$ cat config.mk
export PLATFORM = asap7
export DESIGN_NAME = lab2_proc_int_muldiv_iter_flat
export DESIGN_NICKNAME = d
export VERILOG_FILES = /design/src/rtl/lab2_proc_int_muldiv_iter_if.sv /design/src/rtl/lab2_proc_int_muldiv_iter.sv /design/src/flat_wrapper.sv
export SDC_FILE = /design/constraint.sdc
export NUM_CORES = 1
export LEC_CHECK = 0
export ABC_CLOCK_PERIOD_IN_PS = 1298
export BUFFER_PORTS_ARGS = -buffer_cell BUFx2_ASAP7_75t_R
export CAP_MARGIN = 10
export CORE_MARGIN = 2
export CORE_UTILIZATION = 30
export CORNER = WC
export DETAILED_ROUTE_END_ITERATION = 7
export PLACE_DENSITY_LB_ADDON = 0.25
export SYNTH_ARGS = -nofsm -noshare
export SYNTH_HDL_FRONTEND = slang
export SYNTH_SLANG_ARGS = --single-unit
$ cat constraint.sdc
# times in ps, capacitances in fF
create_clock -name clk -period 1298 [get_ports clk]
set_input_delay 64.9 -clock clk [delete_from_list [all_inputs] [get_ports clk]]
set_output_delay 64.9 -clock clk [all_outputs]
set_load 2 [all_outputs]
$ cat src/rtl/lab2_proc_int_muldiv_iter_if.sv
// Request/response stream bundle for the iterative integer multiply/divide unit.
//   istream_val/istream_rdy/istream_msg : request handshake, msg = {fn[2:0], a[31:0], b[31:0]}
//   ostream_val/ostream_rdy/ostream_msg : result handshake, msg = 32-bit result
// master: the requester/consumer side; slave: the arithmetic unit.
interface lab2_proc_int_muldiv_iter_if;
  logic        istream_val;
  logic        istream_rdy;
  logic [66:0] istream_msg;
  logic        ostream_val;
  logic        ostream_rdy;
  logic [31:0] ostream_msg;

  modport master (
    output istream_val, istream_msg, ostream_rdy,
    input  istream_rdy, ostream_val, ostream_msg
  );

  modport slave (
    input  istream_val, istream_msg, ostream_rdy,
    output istream_rdy, ostream_val, ostream_msg
  );
endinterface

$ cat src/rtl/lab2_proc_int_muldiv_iter.sv
// Iterative 32-bit integer multiply / divide unit.
// One operation in flight; every fn takes 32 CALC cycles (33 cycles accept-to-result).
//   clk   : clock, all state updates on the rising edge
//   reset : synchronous, active-high
//   io    : request/result streams (see lab2_proc_int_muldiv_iter_if)
// fn: 0 MUL, 1 DIV, 2 DIVU, 3 REM, 4 REMU, 5..7 illegal (result 0).
module lab2_proc_int_muldiv_iter (
  input  logic                          clk,
  input  logic                          reset,
  lab2_proc_int_muldiv_iter_if.slave    io
);

  typedef enum logic [1:0] {IDLE, CALC, DONE} state_e;

  localparam logic [2:0] FN_MUL  = 3'd0;
  localparam logic [2:0] FN_DIV  = 3'd1;
  localparam logic [2:0] FN_DIVU = 3'd2;
  localparam logic [2:0] FN_REM  = 3'd3;
  localparam logic [2:0] FN_REMU = 3'd4;

  state_e      state, state_next;
  logic [2:0]  fn;
  logic [31:0] opa;     // MUL: multiplicand (shifts left); DIV: dividend, becomes quotient
  logic [31:0] opb;     // MUL: multiplier (shifts right);  DIV: divisor magnitude
  logic [31:0] acc;     // MUL: accumulator;                DIV: partial remainder
  logic [31:0] a_raw;   // original a, returned unchanged by REM/REMU on divide-by-zero
  logic [31:0] result;
  logic [5:0]  step;
  logic        neg_q, neg_r;

  // Request decode
  logic [2:0]  in_fn;
  logic [31:0] in_a, in_b;
  logic        in_signed;
  assign in_fn     = io.istream_msg[66:64];
  assign in_a      = io.istream_msg[63:32];
  assign in_b      = io.istream_msg[31:0];
  assign in_signed = (in_fn == FN_DIV) || (in_fn == FN_REM);

  logic accept, last_step;
  assign accept    = (state == IDLE) && io.istream_val;
  assign last_step = (state == CALC) && (step == 6'd31);

  // One iteration of each algorithm, plus the final sign/zero fixup.
  logic [31:0] acc_mul, opa_mul, opb_mul;
  logic [32:0] rem_shift, diff;
  logic        fits;
  logic [31:0] acc_div, opa_div;
  logic [31:0] final_res;

  // NOTE: every always_comb output gets a default first so no path leaves it unassigned (no latch).
  always_comb begin
    acc_mul   = acc + (opb[0] ? opa : 32'd0);
    opa_mul   = opa << 1;
    opb_mul   = opb >> 1;

    // Restoring step: shift the next dividend bit into the remainder, trial-subtract.
    rem_shift = {acc, opa[31]};
    diff      = rem_shift - {1'b0, opb};
    fits      = ~diff[32];
    acc_div   = fits ? diff[31:0] : rem_shift[31:0];
    opa_div   = {opa[30:0], fits};

    final_res = 32'd0;
    case (fn)
      FN_MUL:          final_res = acc_mul;
      FN_DIV, FN_DIVU: final_res = (opb == 32'd0) ? 32'hFFFF_FFFF
                                 : (neg_q ? -opa_div : opa_div);
      FN_REM, FN_REMU: final_res = (opb == 32'd0) ? a_raw
                                 : (neg_r ? -acc_div : acc_div);
      default:         final_res = 32'd0;
    endcase
  end

  // Next-state and outputs
  always_comb begin
    state_next     = state;
    io.istream_rdy = 1'b0;
    io.ostream_val = 1'b0;
    io.ostream_msg = 32'd0;
    case (state)
      IDLE: begin
        io.istream_rdy = 1'b1;
        if (io.istream_val) state_next = CALC;
      end
      CALC: begin
        if (step == 6'd31) state_next = DONE;
      end
      DONE: begin
        io.ostream_val = 1'b1;
        io.ostream_msg = result;
        if (io.ostream_rdy) state_next = IDLE;
      end
      default: state_next = IDLE;
    endcase
  end

  // NOTE: sequential state uses non-blocking assignments so every register sees pre-edge values.
  always_ff @(posedge clk) begin
    if (reset) state <= IDLE;
    else       state <= state_next;
  end

  // NOTE: every datapath register is cleared on reset, so an aborted operation leaves nothing behind.
  always_ff @(posedge clk) begin
    if (reset) begin
      fn     <= 3'd0;
      opa    <= 32'd0;
      opb    <= 32'd0;
      acc    <= 32'd0;
      a_raw  <= 32'd0;
      result <= 32'd0;
      step   <= 6'd0;
      neg_q  <= 1'b0;
      neg_r  <= 1'b0;
    end else if (accept) begin
      fn    <= in_fn;
      // Signed divides work on magnitudes; MUL and unsigned ops take raw operands.
      opa   <= (in_signed && in_a[31]) ? -in_a : in_a;
      opb   <= (in_signed && in_b[31]) ? -in_b : in_b;
      acc   <= 32'd0;
      a_raw <= in_a;
      step  <= 6'd0;
      neg_q <= in_signed && (in_a[31] ^ in_b[31]);
      neg_r <= in_signed && in_a[31];
    end else if (state == CALC) begin
      step <= step + 6'd1;
      case (fn)
        FN_MUL: begin
          acc <= acc_mul;
          opa <= opa_mul;
          opb <= opb_mul;
        end
        FN_DIV, FN_DIVU, FN_REM, FN_REMU: begin
          acc <= acc_div;
          opa <= opa_div;
        end
        default: ;
      endcase
      if (last_step) result <= final_res;
    end
  end

endmodule

$ cat src/flat_wrapper.sv
// flat-port wrapper written by rule: the top's interface ports become plain ports
module lab2_proc_int_muldiv_iter_flat 
  (clk, reset, io_istream_val, io_istream_msg, io_ostream_rdy, io_istream_rdy, io_ostream_val, io_ostream_msg);
  lab2_proc_int_muldiv_iter_if io_i ();
  input  logic clk;
  input  logic reset;
  input wire logic [$bits(io_i.istream_val)-1:0] io_istream_val;
  input wire logic [$bits(io_i.istream_msg)-1:0] io_istream_msg;
  input wire logic [$bits(io_i.ostream_rdy)-1:0] io_ostream_rdy;
  output wire logic [$bits(io_i.istream_rdy)-1:0] io_istream_rdy;
  output wire logic [$bits(io_i.ostream_val)-1:0] io_ostream_val;
  output wire logic [$bits(io_i.ostream_msg)-1:0] io_ostream_msg;
  assign io_i.istream_val = io_istream_val;
  assign io_i.istream_msg = io_istream_msg;
  assign io_i.ostream_rdy = io_ostream_rdy;
  assign io_istream_rdy = io_i.istream_rdy;
  assign io_ostream_val = io_i.ostream_val;
  assign io_ostream_msg = io_i.ostream_msg;
  lab2_proc_int_muldiv_iter u_core (.clk(clk), .reset(reset), .io(io_i));
endmodule
==> flow_metrics.py, run 1 <==
metrics = {
    "run_status": {
        "status": "completed",
    },
    "global_route": {
        "grt_max_degree": 47,
        "grt_pass1_wl_mm": 11.87,
        "track_usage": 0.08454,
        "first_global_vias": 18530,
        "grt.overflow.total": 0,
    },
    "clock_tree": {
        "cts_root_buf": "BUFx8",
        "cts_setup_buffers": 0,
        "cts_resized": 0,
        "clockBufferDepth": 2,
        "htree_num_levels": 4,
        "clk_latency_ps": 124,
        "cts_tree": "done",
        "cts_made_buffers": 17,
        "clkSlewWorstSetupHoldPaths_ps": 21,
        "cts_sinks": 173,
    },
    "worst_setup_path": {
        "reg2reg_depth": 17,
        "worst-endpoint-required_ps": 1385,
        "regToRegStartpoint": "u_core.opb[0]",
        "worstPathArrival_ps": 1256,
        "crit_path_max_fanout": 24,
        "reg2reg_to": "u_core.result[31]",
        "rrSetupSlack_ps": 128,
        "cp-end-kind": "flip-flop",
        "worstSetupStartpointType": "flip-flop",
        "crit_type": "reg -> reg",
    },
    "floorplanning": {
        "core-area_um2": 870.9,
        "die_height_um": 33.65,
        "dieArea_um2": 1133,
        "rows": 109,
        "ioPinCount": 105,
        "initial_core_util": 0.3029,
        "fp.dieW_um": 33.65,
    },
    "timing": {
        "setup_viol": 0,
        "tns_ps": 0,
        "setup_ws_ps": 128.3,
        "rsz0062_at_grt": "no",
        "slew_viol_final": 0,
        "worst_pin_slew_ps": 270.8,
        "hold_viol": 0,
        "period_share": 0.9011,
        "skew_ps": 11.76,
        "min_period_ps": 1170,
        "relSlewSlack": 0.1536,
        "timing.fmax_mhz": 854.9,
    },
    "drt": {
        "num_vias": 21430,
        "drt_iter0_markers": 512,
        "via_per_inst": 8.733,
        "drtAntennaViolNets": 0,
        "dr.pass1.iters": 4,
        "drc": 0,
        "wl_mm": 8.309,
        "drt-wirelength-per-cell_um": 3.386,
    },
    "pwr": {
        "powerDensity_nw_per_um2": 1845,
        "p_leak_nw": 3757,
        "ir_drop_mv": 1.145,
    },
    "hold_path": {
        "hp-start": "io_istream_msg[47]",
        "min_path_type": "in -> reg",
        "holdPathStages": 2,
        "min_to": "u_core.a_raw[15]",
    },
    "synth": {
        "yosys_most_used_dff": "DFFHQNx1",
        "yosys_warnings": 1,
        "synth_async_sr_flop_share": 0,
        "synthDistinctLibCells": 38,
        "syn_area_um2": 263.8,
        "netlist_instances": 2202,
        "yosys-top-cells-count": "BUFx2, XNOR2x2, DFFHQNx1",
        "avgSynthCellArea_um2": 0.1198,
        "synth_area_leaders": "DFFHQNx1, XNOR2x2, BUFx2, OA211x2, AO21x1",
        "yosysMostFrequentCell": "BUFx2",
        "yosysTopAreaCellShare": 0.1912,
        "seq_area_frac_synth": 0.1912,
        "synth_top_area_cell": "DFFHQNx1",
        "syn_nets": 2274,
        "ys_ff_latch": 173,
    },
    "place": {
        "numPortBuffers": 104,
        "dpl.hpwl_mm": 6.298,
        "post-place-ws_ps": 164.1,
        "gp_congestion": 0.6070,
    },
    "cells_and_area": {
        "diodes": 0,
        "syn2layout_area_growth_pct": 4.466,
        "final_nets": 2240,
        "post_route_cells_drive_above_1_share": 0.4677,
    },
    "flow_run": {
        "maxCapViolCount": 0,
    },
}
report_power, final:
group	leakage, nW	total [W]	internal [W]	switching, W
clock	153	0.000144	0.0000876	0.0000566
combinational	3140	0.000200	0.0000957	0.000101
sequential	463	0.000164	0.000140	0.0000236
total	3760	0.000508	0.000323	0.000181
metrics by stage:
stage          hold slack [ps]  area, µm²  total power [W]    util  instances
4_1_cts                  1.047      275.4        0.0005065  0.3163       2452
5_1_grt                0.04470      275.6        0.0005215  0.3164       2454
3_5_place_dp             89.35      265.3        0.0003628  0.3046       2383
6_report                 7.043      275.6        0.0005084  0.3164       2454
3_3_place_gp             90.05      265.3        0.0003624  0.3046       2383
2_1_floorplan            82.45      263.8        0.0003348       -       2202
worst max-delay path, cell delays in order (launching register included):
cell      delay (ps)
DFFHQNx3         113
INVx1             27
AND2x2            37
FAx1              43
INVx1             30
MAJx2             56
AOI211x1          42
OA31x2            61
OA31x2            60
OR4x1            101
AND2x2           119
OA211x2           79
AND4x1            96
OA211x2           88
NOR3x1            34
AO221x1           53
OR4x1             63
AOI221x1          25
cells by family (layout without fill, tap and decap cells):
kind of cell             Yosys count  after routing  share of synthesized area
AO/OA/AOI/OAI                    684            684                     0.3118
XOR/XNOR                         235            235                     0.1429
adder cells (fa/ha/maj)           34             34                    0.01719
buffers and inverters            334            313                    0.08130
flip-flops                       173            173                     0.1912
AND/OR/NAND/NOR                  742            742                     0.2556
routing by layer:
| layer | share of wire | global-route usage | vias up | routed length (µm) |
|---|---|---|---|---|
| M1 | - | - | 7771 | - |
| M2 | 0.40 | 0.1955 | 12250 | 3361 |
| M3 | 0.50 | 0.1753 | 1283 | 4116 |
| M4 | 0.078 | 0.01948 | 132 | 647 |
| M5 | 0.022 | 0.01774 | 0 | 184 |
| M6 | 0 | 0 | 0 | 0 |
| M7 | 0 | 0 | - | 0 |
how the worst max path moves through the flow:
stage	startpoint	endpoint	slack [ps]	depth (start not counted)
floorplan	u_core.opb[0]	u_core.result[28]	275	21
global placement	u_core.opb[0]	u_core.result[31]	172	17
detailed placement	u_core.opb[0]	u_core.result[31]	164	17
CTS	u_core.opb[0]	u_core.result[31]	153	17
global route	u_core.opb[0]	u_core.result[31]	101	17
finish	u_core.opb[0]	u_core.result[31]	128	17
layout make-up:
cell class | count | area, µm²
clock buffer | 26 | 6.721
tap | 273 | 7.961
sequential | 173 | 50.51
timing repair buffer | 180 | 13.28
inverter | 101 | 4.447
multi-input combinational | 1695 | 191.9
fill | 4139 | 595.3
clock inverter | 6 | 0.7582
registers in the layout (all words and copies together), names as in the netlist:
| name | flops |
|---|---|
| u_core.neg_r | 1 |
| u_core.step | 6 |
| u_core.neg_q | 1 |
| u_core.state | 2 |
| u_core.a_raw | 32 |
| u_core.acc | 32 |
| u_core.result | 32 |
| u_core.opa | 32 |
| u_core.opb | 32 |
| u_core.fn | 3 |
layout by cell type, fill, tap and decap left out, drive strengths merged, types with 3 or more instances in the layout:
cell type,instances
AND5,16
AO222,4
AO22,17
OA22,4
NAND3,5
AOI22,7
XNOR2,186
AND3,68
OR5,6
OAI22,9
OAI21,34
DFFHQN,173
NOR3,5
AO32,19
OA21,114
AO21,162
OA31,9
OR3,71
AOI221,9
INV,106
BUF,206
OR4,28
AO31,12
AOI211,23
NAND2,128
OA211,137
XOR2,49
AND2,141
OA222,25
AND4,50
NOR2,137
OR2,87
AO221,53
AO211,3
MAJ,33
AOI21,43
repair_timing:
item,in CTS,in global routing
hold buffers,37,2
hold endpoints to repair,54,2
setup endpoints to repair,0,0
No activity file was read; power rests on OpenSTA's default activity.
==> run 2: changes to the inputs <==
ABC_AREA = 1   (was default)
==> run 2 against run 1 <==
Sequential share of layout area shrank 1.6 points; cell area grew 9.7%; sequential power shrank 11%; worst setup slack gained 88 ps; largest power group unchanged.
==> flow_metrics.py, run 2 <==
metrics = {
    "run_status": {
        "status": "completed",
    },
    "timing": {
        "tns_ps": 0,
        "min_period_ps": 1081,
        "relSlewSlack": 0.06043,
        "whs_ps": 6.075,
        "setup_ws_ps": 216.7,
        "hold_viol": 0,
        "timing.fmax_mhz": 924.8,
        "slew_viol_final": 0,
        "rsz0062_at_grt": "no",
        "period_share": 0.8331,
        "skew_ps": 12.16,
        "setup_viol": 0,
        "worst_pin_slew_ps": 300.7,
    },
    "cells_and_area": {
        "diodes": 0,
        "final_nets": 2759,
        "syn2layout_area_growth_pct": 6.584,
        "layout_commonest_cell": "INVx1",
        "post_route_cells_drive_above_1_share": 0.2486,
        "layout_common_cells": "INVx1, NAND2x1, AO21x1",
        "stdcell_area_um2": 302.3,
        "finalNonFillerCells": 2982,
    },
    "drt": {
        "drt_iter0_markers": 351,
        "num_vias": 23640,
        "drtAntennaViolNets": 0,
        "via_per_inst": 7.928,
        "drc": 0,
        "dr.pass1.iters": 4,
        "wl_mm": 9.337,
        "drt-wirelength-per-cell_um": 3.131,
    },
    "synth": {
        "syn_nets": 2704,
        "netlist_instances": 2632,
        "synthDistinctLibCells": 41,
        "yosys_warnings": 1,
        "synth_top_area_cell": "DFFHQNx1",
        "synth_area_leaders": "DFFHQNx1, AOI21x1, NAND2x1, AO21x1, NOR2x1",
        "syn_area_um2": 283.7,
        "yosys-top-cells-count": "INVx1, NAND2x1, AO21x1",
        "yosysTopAreaCellShare": 0.1778,
        "avgSynthCellArea_um2": 0.1078,
        "seq_area_frac_synth": 0.1778,
        "synth_async_sr_flop_share": 0,
        "yosysMostFrequentCell": "INVx1",
        "ys_ff_latch": 173,
        "yosys_most_used_dff": "DFFHQNx1",
    },
    "pwr": {
        "ir_drop_mv": 0.8270,
        "p_leak_nw": 3979,
        "powerDensity_nw_per_um2": 1695,
    },
    "global_route": {
        "track_usage": 0.09091,
        "grt.overflow.total": 0,
        "grt_pass1_wl_mm": 13.18,
        "grt_max_degree": 53,
        "first_global_vias": 20750,
    },
    "clock_tree": {
        "htree_num_levels": 4,
        "cts_root_buf": "BUFx8",
        "clockBufferDepth": 2,
        "cts_tree": "done",
        "clkSlewWorstSetupHoldPaths_ps": 20,
        "cts_made_buffers": 17,
        "clk_latency_ps": 124,
        "cts_sinks": 173,
    },
    "place": {
        "numPortBuffers": 104,
        "gp_congestion": 0.6403,
        "dpl.hpwl_mm": 7.705,
        "post-place-ws_ps": 231.0,
        "place_area_um2": 292.1,
        "place_inst": 2923,
    },
    "worst_setup_path": {
        "crit_type": "reg -> reg",
        "cp-end-kind": "flip-flop",
        "worstPathArrival_ps": 1179,
        "worst-endpoint-required_ps": 1396,
        "worstSetupStartpointType": "flip-flop",
        "crit_path_max_fanout": 29,
    },
    "flow_run": {
        "maxCapViolCount": 0,
    },
    "floorplanning": {
        "dieArea_um2": 1207,
        "rows": 113,
        "core-area_um2": 935.8,
        "fp.dieW_um": 34.75,
        "die_height_um": 34.75,
        "initial_core_util": 0.3031,
        "ioPinCount": 105,
    },
    "hold_path": {
        "min_path_type": "in -> reg",
    },
}
## run 2: cell count changes after synthesis, moves of 87 or more
cell     change
AND3x1     +101
INVx1      +271
OA211x2    -120
AOI21x1    +182
NAND2x1    +138
NOR2x1     +103
XNOR2x2    -150
OAI21x1    +121
AO21x1      +87
BUFx2      -114
## run 2: through the flow
step / total power [W] / utilization
final: 0.0005124 / 0.3231
after global placement: 0.0003524 / 0.3121
after global routing: 0.0005259 / 0.3231
after floorplan: 0.0003208 / -
after detailed placement: 0.0003530 / 0.3121
after CTS: 0.0005115 / 0.3231
## run 2: critical path, stage by stage, from the launching register on
cell      delay, ps
DFFHQNx1        138
NOR2x1           63
FAx1             74
INVx1            47
AOI21x1          30
OAI21x1          21
NOR2x1           20
OAI21x1          21
AOI21x1          29
OAI21x1          51
NAND2x2         148
NAND2x1          36
NAND2x1          39
INVx1            42
NAND2x2          36
NOR2x1           38
NAND2x2          33
OAI21x1          47
NAND2x1          46
AOI21x1          22
NAND2x1          24
AOI21x1          19
AOI21x1          20
## run 2: where the power goes
| part | leakage (nW) | internal (W) | total [W] | switching, W |
|---|---|---|---|---|
| Combinational | 3340 | 0.0000801 | 0.000207 | 0.000123 |
| Clock | 177 | 0.000102 | 0.000160 | 0.0000581 |
| Sequential | 461 | 0.000134 | 0.000146 | 0.0000112 |
## run 2: metal layers
metal  vias to the layer above  wire length (µm)  track usage
M1                        8837                 -            -
M2                       13340              3600       0.2033
M3                        1309              4701       0.1931
M4                         150               793      0.02345
M5                           4               234      0.01816
M6                           4                 0            0
M7                           -                 7    0.0004631
## run 2: logic make-up after synthesis
kind of cell               synth area share
and+or+nand+nor                      0.2863
AOI/OAI and AO/OA                    0.3407
buffers and inverters               0.09550
DFF                                  0.1778
xor gates and xnor gates            0.09525
adders and majority gates          0.004420
## run 2: layout make-up
type	count	area (µm²)
inverter	376	16.66
clock buffer	24	7.538
fill	4606	633.5
multi-input combinational	1949	206.1
clock inverter	7	0.6853
timing repair buffer	170	12.60
sequential	173	50.48
tap	283	8.252
## run 2: worst paths after layout
check	start	to	slack [ps]	cells after the start
worst max-delay path	u_core.opb[0]	u_core.result[28]	217	22
worst max register to register	u_core.opb[0]	u_core.result[28]	217	22
worst min register to register	u_core.a_raw[2]	u_core.a_raw[2]	83	1
worst min-delay path	io_istream_msg[51]	u_core.a_raw[19]	6	3
## run 2: repair_timing
action / CTS / global route
endpoints found under the hold margin: 30 / 0
hold buffers: 28 / 0
setup buffers: 0 / 0
gates resized for setup: 0 / 0
endpoints found under the setup margin: 0 / 0
==> run 3: changes to the inputs <==
ABC_AREA = 0   (was 1)
ABC_CLOCK_PERIOD_IN_PS = 1000   (was 1298)
clock period = 1000 ps   (was 1298 ps; I/O delays follow)
==> run 3 against run 2 <==
Global-route usage fell by 0.39 points; power grew 39%; sequential share of layout area is 0.89 points higher; utilization up 0.66 points; largest cell class unchanged; critical endpoint is now u_core.result[31]; largest power group unchanged; via count is 6.8% lower; wire length decreased by 8.2%; clock skew rose by 0.090 ps.
==> flow_metrics.py, run 3 (synthesized netlist as in run 1, its figures left out) <==
metrics = {
    "run_status": {
        "status": "completed",
    },
    "pwr": {
        "p_leak_nw": 3990,
        "powerDensity_nw_per_um2": 2479,
        "ir_drop_mv": 1.505,
    },
    "clock_tree": {
        "cts_sinks": 173,
        "clockBufferDepth": 2,
        "clk_latency_ps": 125,
        "cts_made_buffers": 17,
        "htree_num_levels": 4,
        "clkSlewWorstSetupHoldPaths_ps": 21,
        "cts_tree": "done",
        "cts_root_buf": "BUFx8",
    },
    "drt": {
        "dr.pass1.iters": 4,
        "via_per_inst": 8.569,
        "drc": 0,
        "wl_mm": 8.573,
        "drt-wirelength-per-cell_um": 3.333,
        "num_vias": 22040,
        "drtAntennaViolNets": 0,
        "drt_iter0_markers": 585,
    },
    "cells_and_area": {
        "diodes": 0,
        "layout_common_cells": "BUFx2, XNOR2x2, DFFHQNx1",
        "post_route_cells_drive_above_1_share": 0.4967,
        "final_nets": 2359,
        "layout_commonest_cell": "BUFx2",
        "syn2layout_area_growth_pct": 8.849,
        "finalNonFillerCells": 2572,
    },
    "place": {
        "dpl.hpwl_mm": 6.572,
        "place_inst": 2461,
        "gp_congestion": 0.6089,
        "numPortBuffers": 104,
        "post-place-ws_ps": 5.584,
    },
    "worst_setup_path": {
        "path_delay_family": "compound AO/OA/AOI/OAI gates",
        "worstPathArrival_ps": 1064,
        "worstSetupStartpointType": "flip-flop",
        "crit_type": "reg -> reg",
        "critPathSlowestCell": "DFFHQNx3",
        "worst-endpoint-required_ps": 1089,
        "path_buf_inv": 3,
        "cp-end-kind": "flip-flop",
        "crit_path_max_incr_delay_ps": 110,
        "crit_path_max_fanout": 12,
        "worstPathCellList": "INVx2 -> AND2x2 -> FAx1 -> INVx1 -> MAJx2 -> AOI211x1 -> OA31x2 -> OA31x2 -> OR4x1 -> BUFx6f -> AO21x1 -> XNOR2x2 -> AND4x2 -> OA211x2 -> NOR3x1 -> AO221x1 -> OR4x1 -> AOI221x1",
    },
    "timing": {
        "timing.fmax_mhz": 1026,
        "min_period_ps": 974.7,
        "skew_ps": 12.25,
        "setup_viol": 0,
        "relSlewSlack": 0.1875,
        "setup_ws_ps": 25.30,
        "slew_viol_final": 0,
        "rsz0062_at_grt": "no",
        "tns_ps": 0,
        "hold_viol": 0,
        "period_share": 0.9747,
        "whs_ps": 8.198,
        "worst_pin_slew_ps": 260.0,
    },
    "global_route": {
        "first_global_vias": 19180,
        "grt_pass1_wl_mm": 12.16,
        "track_usage": 0.08702,
        "grt.overflow.total": 0,
        "grt_max_degree": 59,
    },
    "floorplanning": {
        "die_height_um": 33.65,
        "rows": 109,
        "initial_core_util": 0.3029,
        "fp.dieW_um": 33.65,
        "core-area_um2": 870.9,
        "dieArea_um2": 1133,
        "ioPinCount": 105,
    },
    "hold_path": {
        "min_path_type": "in -> reg",
    },
    "flow_run": {
        "maxCapViolCount": 0,
    },
}
run 3: cell types whose count changed in the layout (fill, tap and decap cells not counted), sizes merged, moves of 121 or more:
cell and delta:
AOI21 -182, NAND2 -151, OAI21 -121, INV -281, BUF +132, XNOR2 +148
run 3: per-stage QoR:
step | cell area (µm²) | util | power [W]
2_1_floorplan | 264.0 | - | 0.0004339
3_3_place_gp | 271.4 | 0.3116 | 0.0004750
3_5_place_dp | 271.4 | 0.3116 | 0.0004756
4_1_cts | 286.2 | 0.3287 | 0.0007081
5_1_grt | 287.1 | 0.3297 | 0.0007301
6_report | 287.1 | 0.3297 | 0.0007118
run 3: timing repair:
action                                 in CTS  in global routing
resized for setup                           0                  2
hold buffers                               69                  1
endpoints found under the hold margin      71                  1
pin swaps                                   1                  4
setup endpoints to repair                   1                 16
cloned                                      0                  1
setup buffers                               2                  7
run 3: where the power goes:
group | leakage, nW | switching [W] | internal [W] | total (W)
sequential | 463 | 0.0000232 | 0.000182 | 0.000205
combinational | 3320 | 0.000141 | 0.000131 | 0.000276
clock | 203 | 0.0000758 | 0.000155 | 0.000231
run 3: layer usage:
metal  routed length (µm)  global-route usage  vias to the layer above
M7                      0                   0                        -
M6                      0                   0                        0
M5                    231             0.02032                        0
M4                    757             0.02349                      160
M3                   4119              0.1740                     1396
M2                   3464              0.2040                    12470
M1                      -                   -                     8011
run 3: tightest hold or removal path, cell delays in order:
cell	delay, ps
BUFx2	19
BUFx2	32
XNOR2x2	36
AOI21x1	13
run 3: cell type report:
| cell class | count | area (µm²) |
|---|---|---|
| Tap cell | 273 | 7.961 |
| Multi-Input combinational cell | 1696 | 192.2 |
| Timing Repair Buffer | 298 | 22.29 |
| Inverter | 101 | 4.461 |
| Clock inverter | 3 | 0.7873 |
| Sequential cell | 173 | 50.51 |
| Clock buffer | 28 | 8.923 |
| Fill cell | 4134 | 583.8 |
run 3: worst paths after layout:
kind | startpoint | to | slack [ps] | cells past startpoint
setup / recovery | u_core.opb[0] | u_core.result[31] | 25 | 18
hold / removal | io_istream_msg[39] | u_core.opa[7] | 8 | 4
setup reg to reg | u_core.opb[0] | u_core.result[31] | 25 | 18
hold reg to reg | u_core.result[9] | u_core.result[9] | 89 | 1
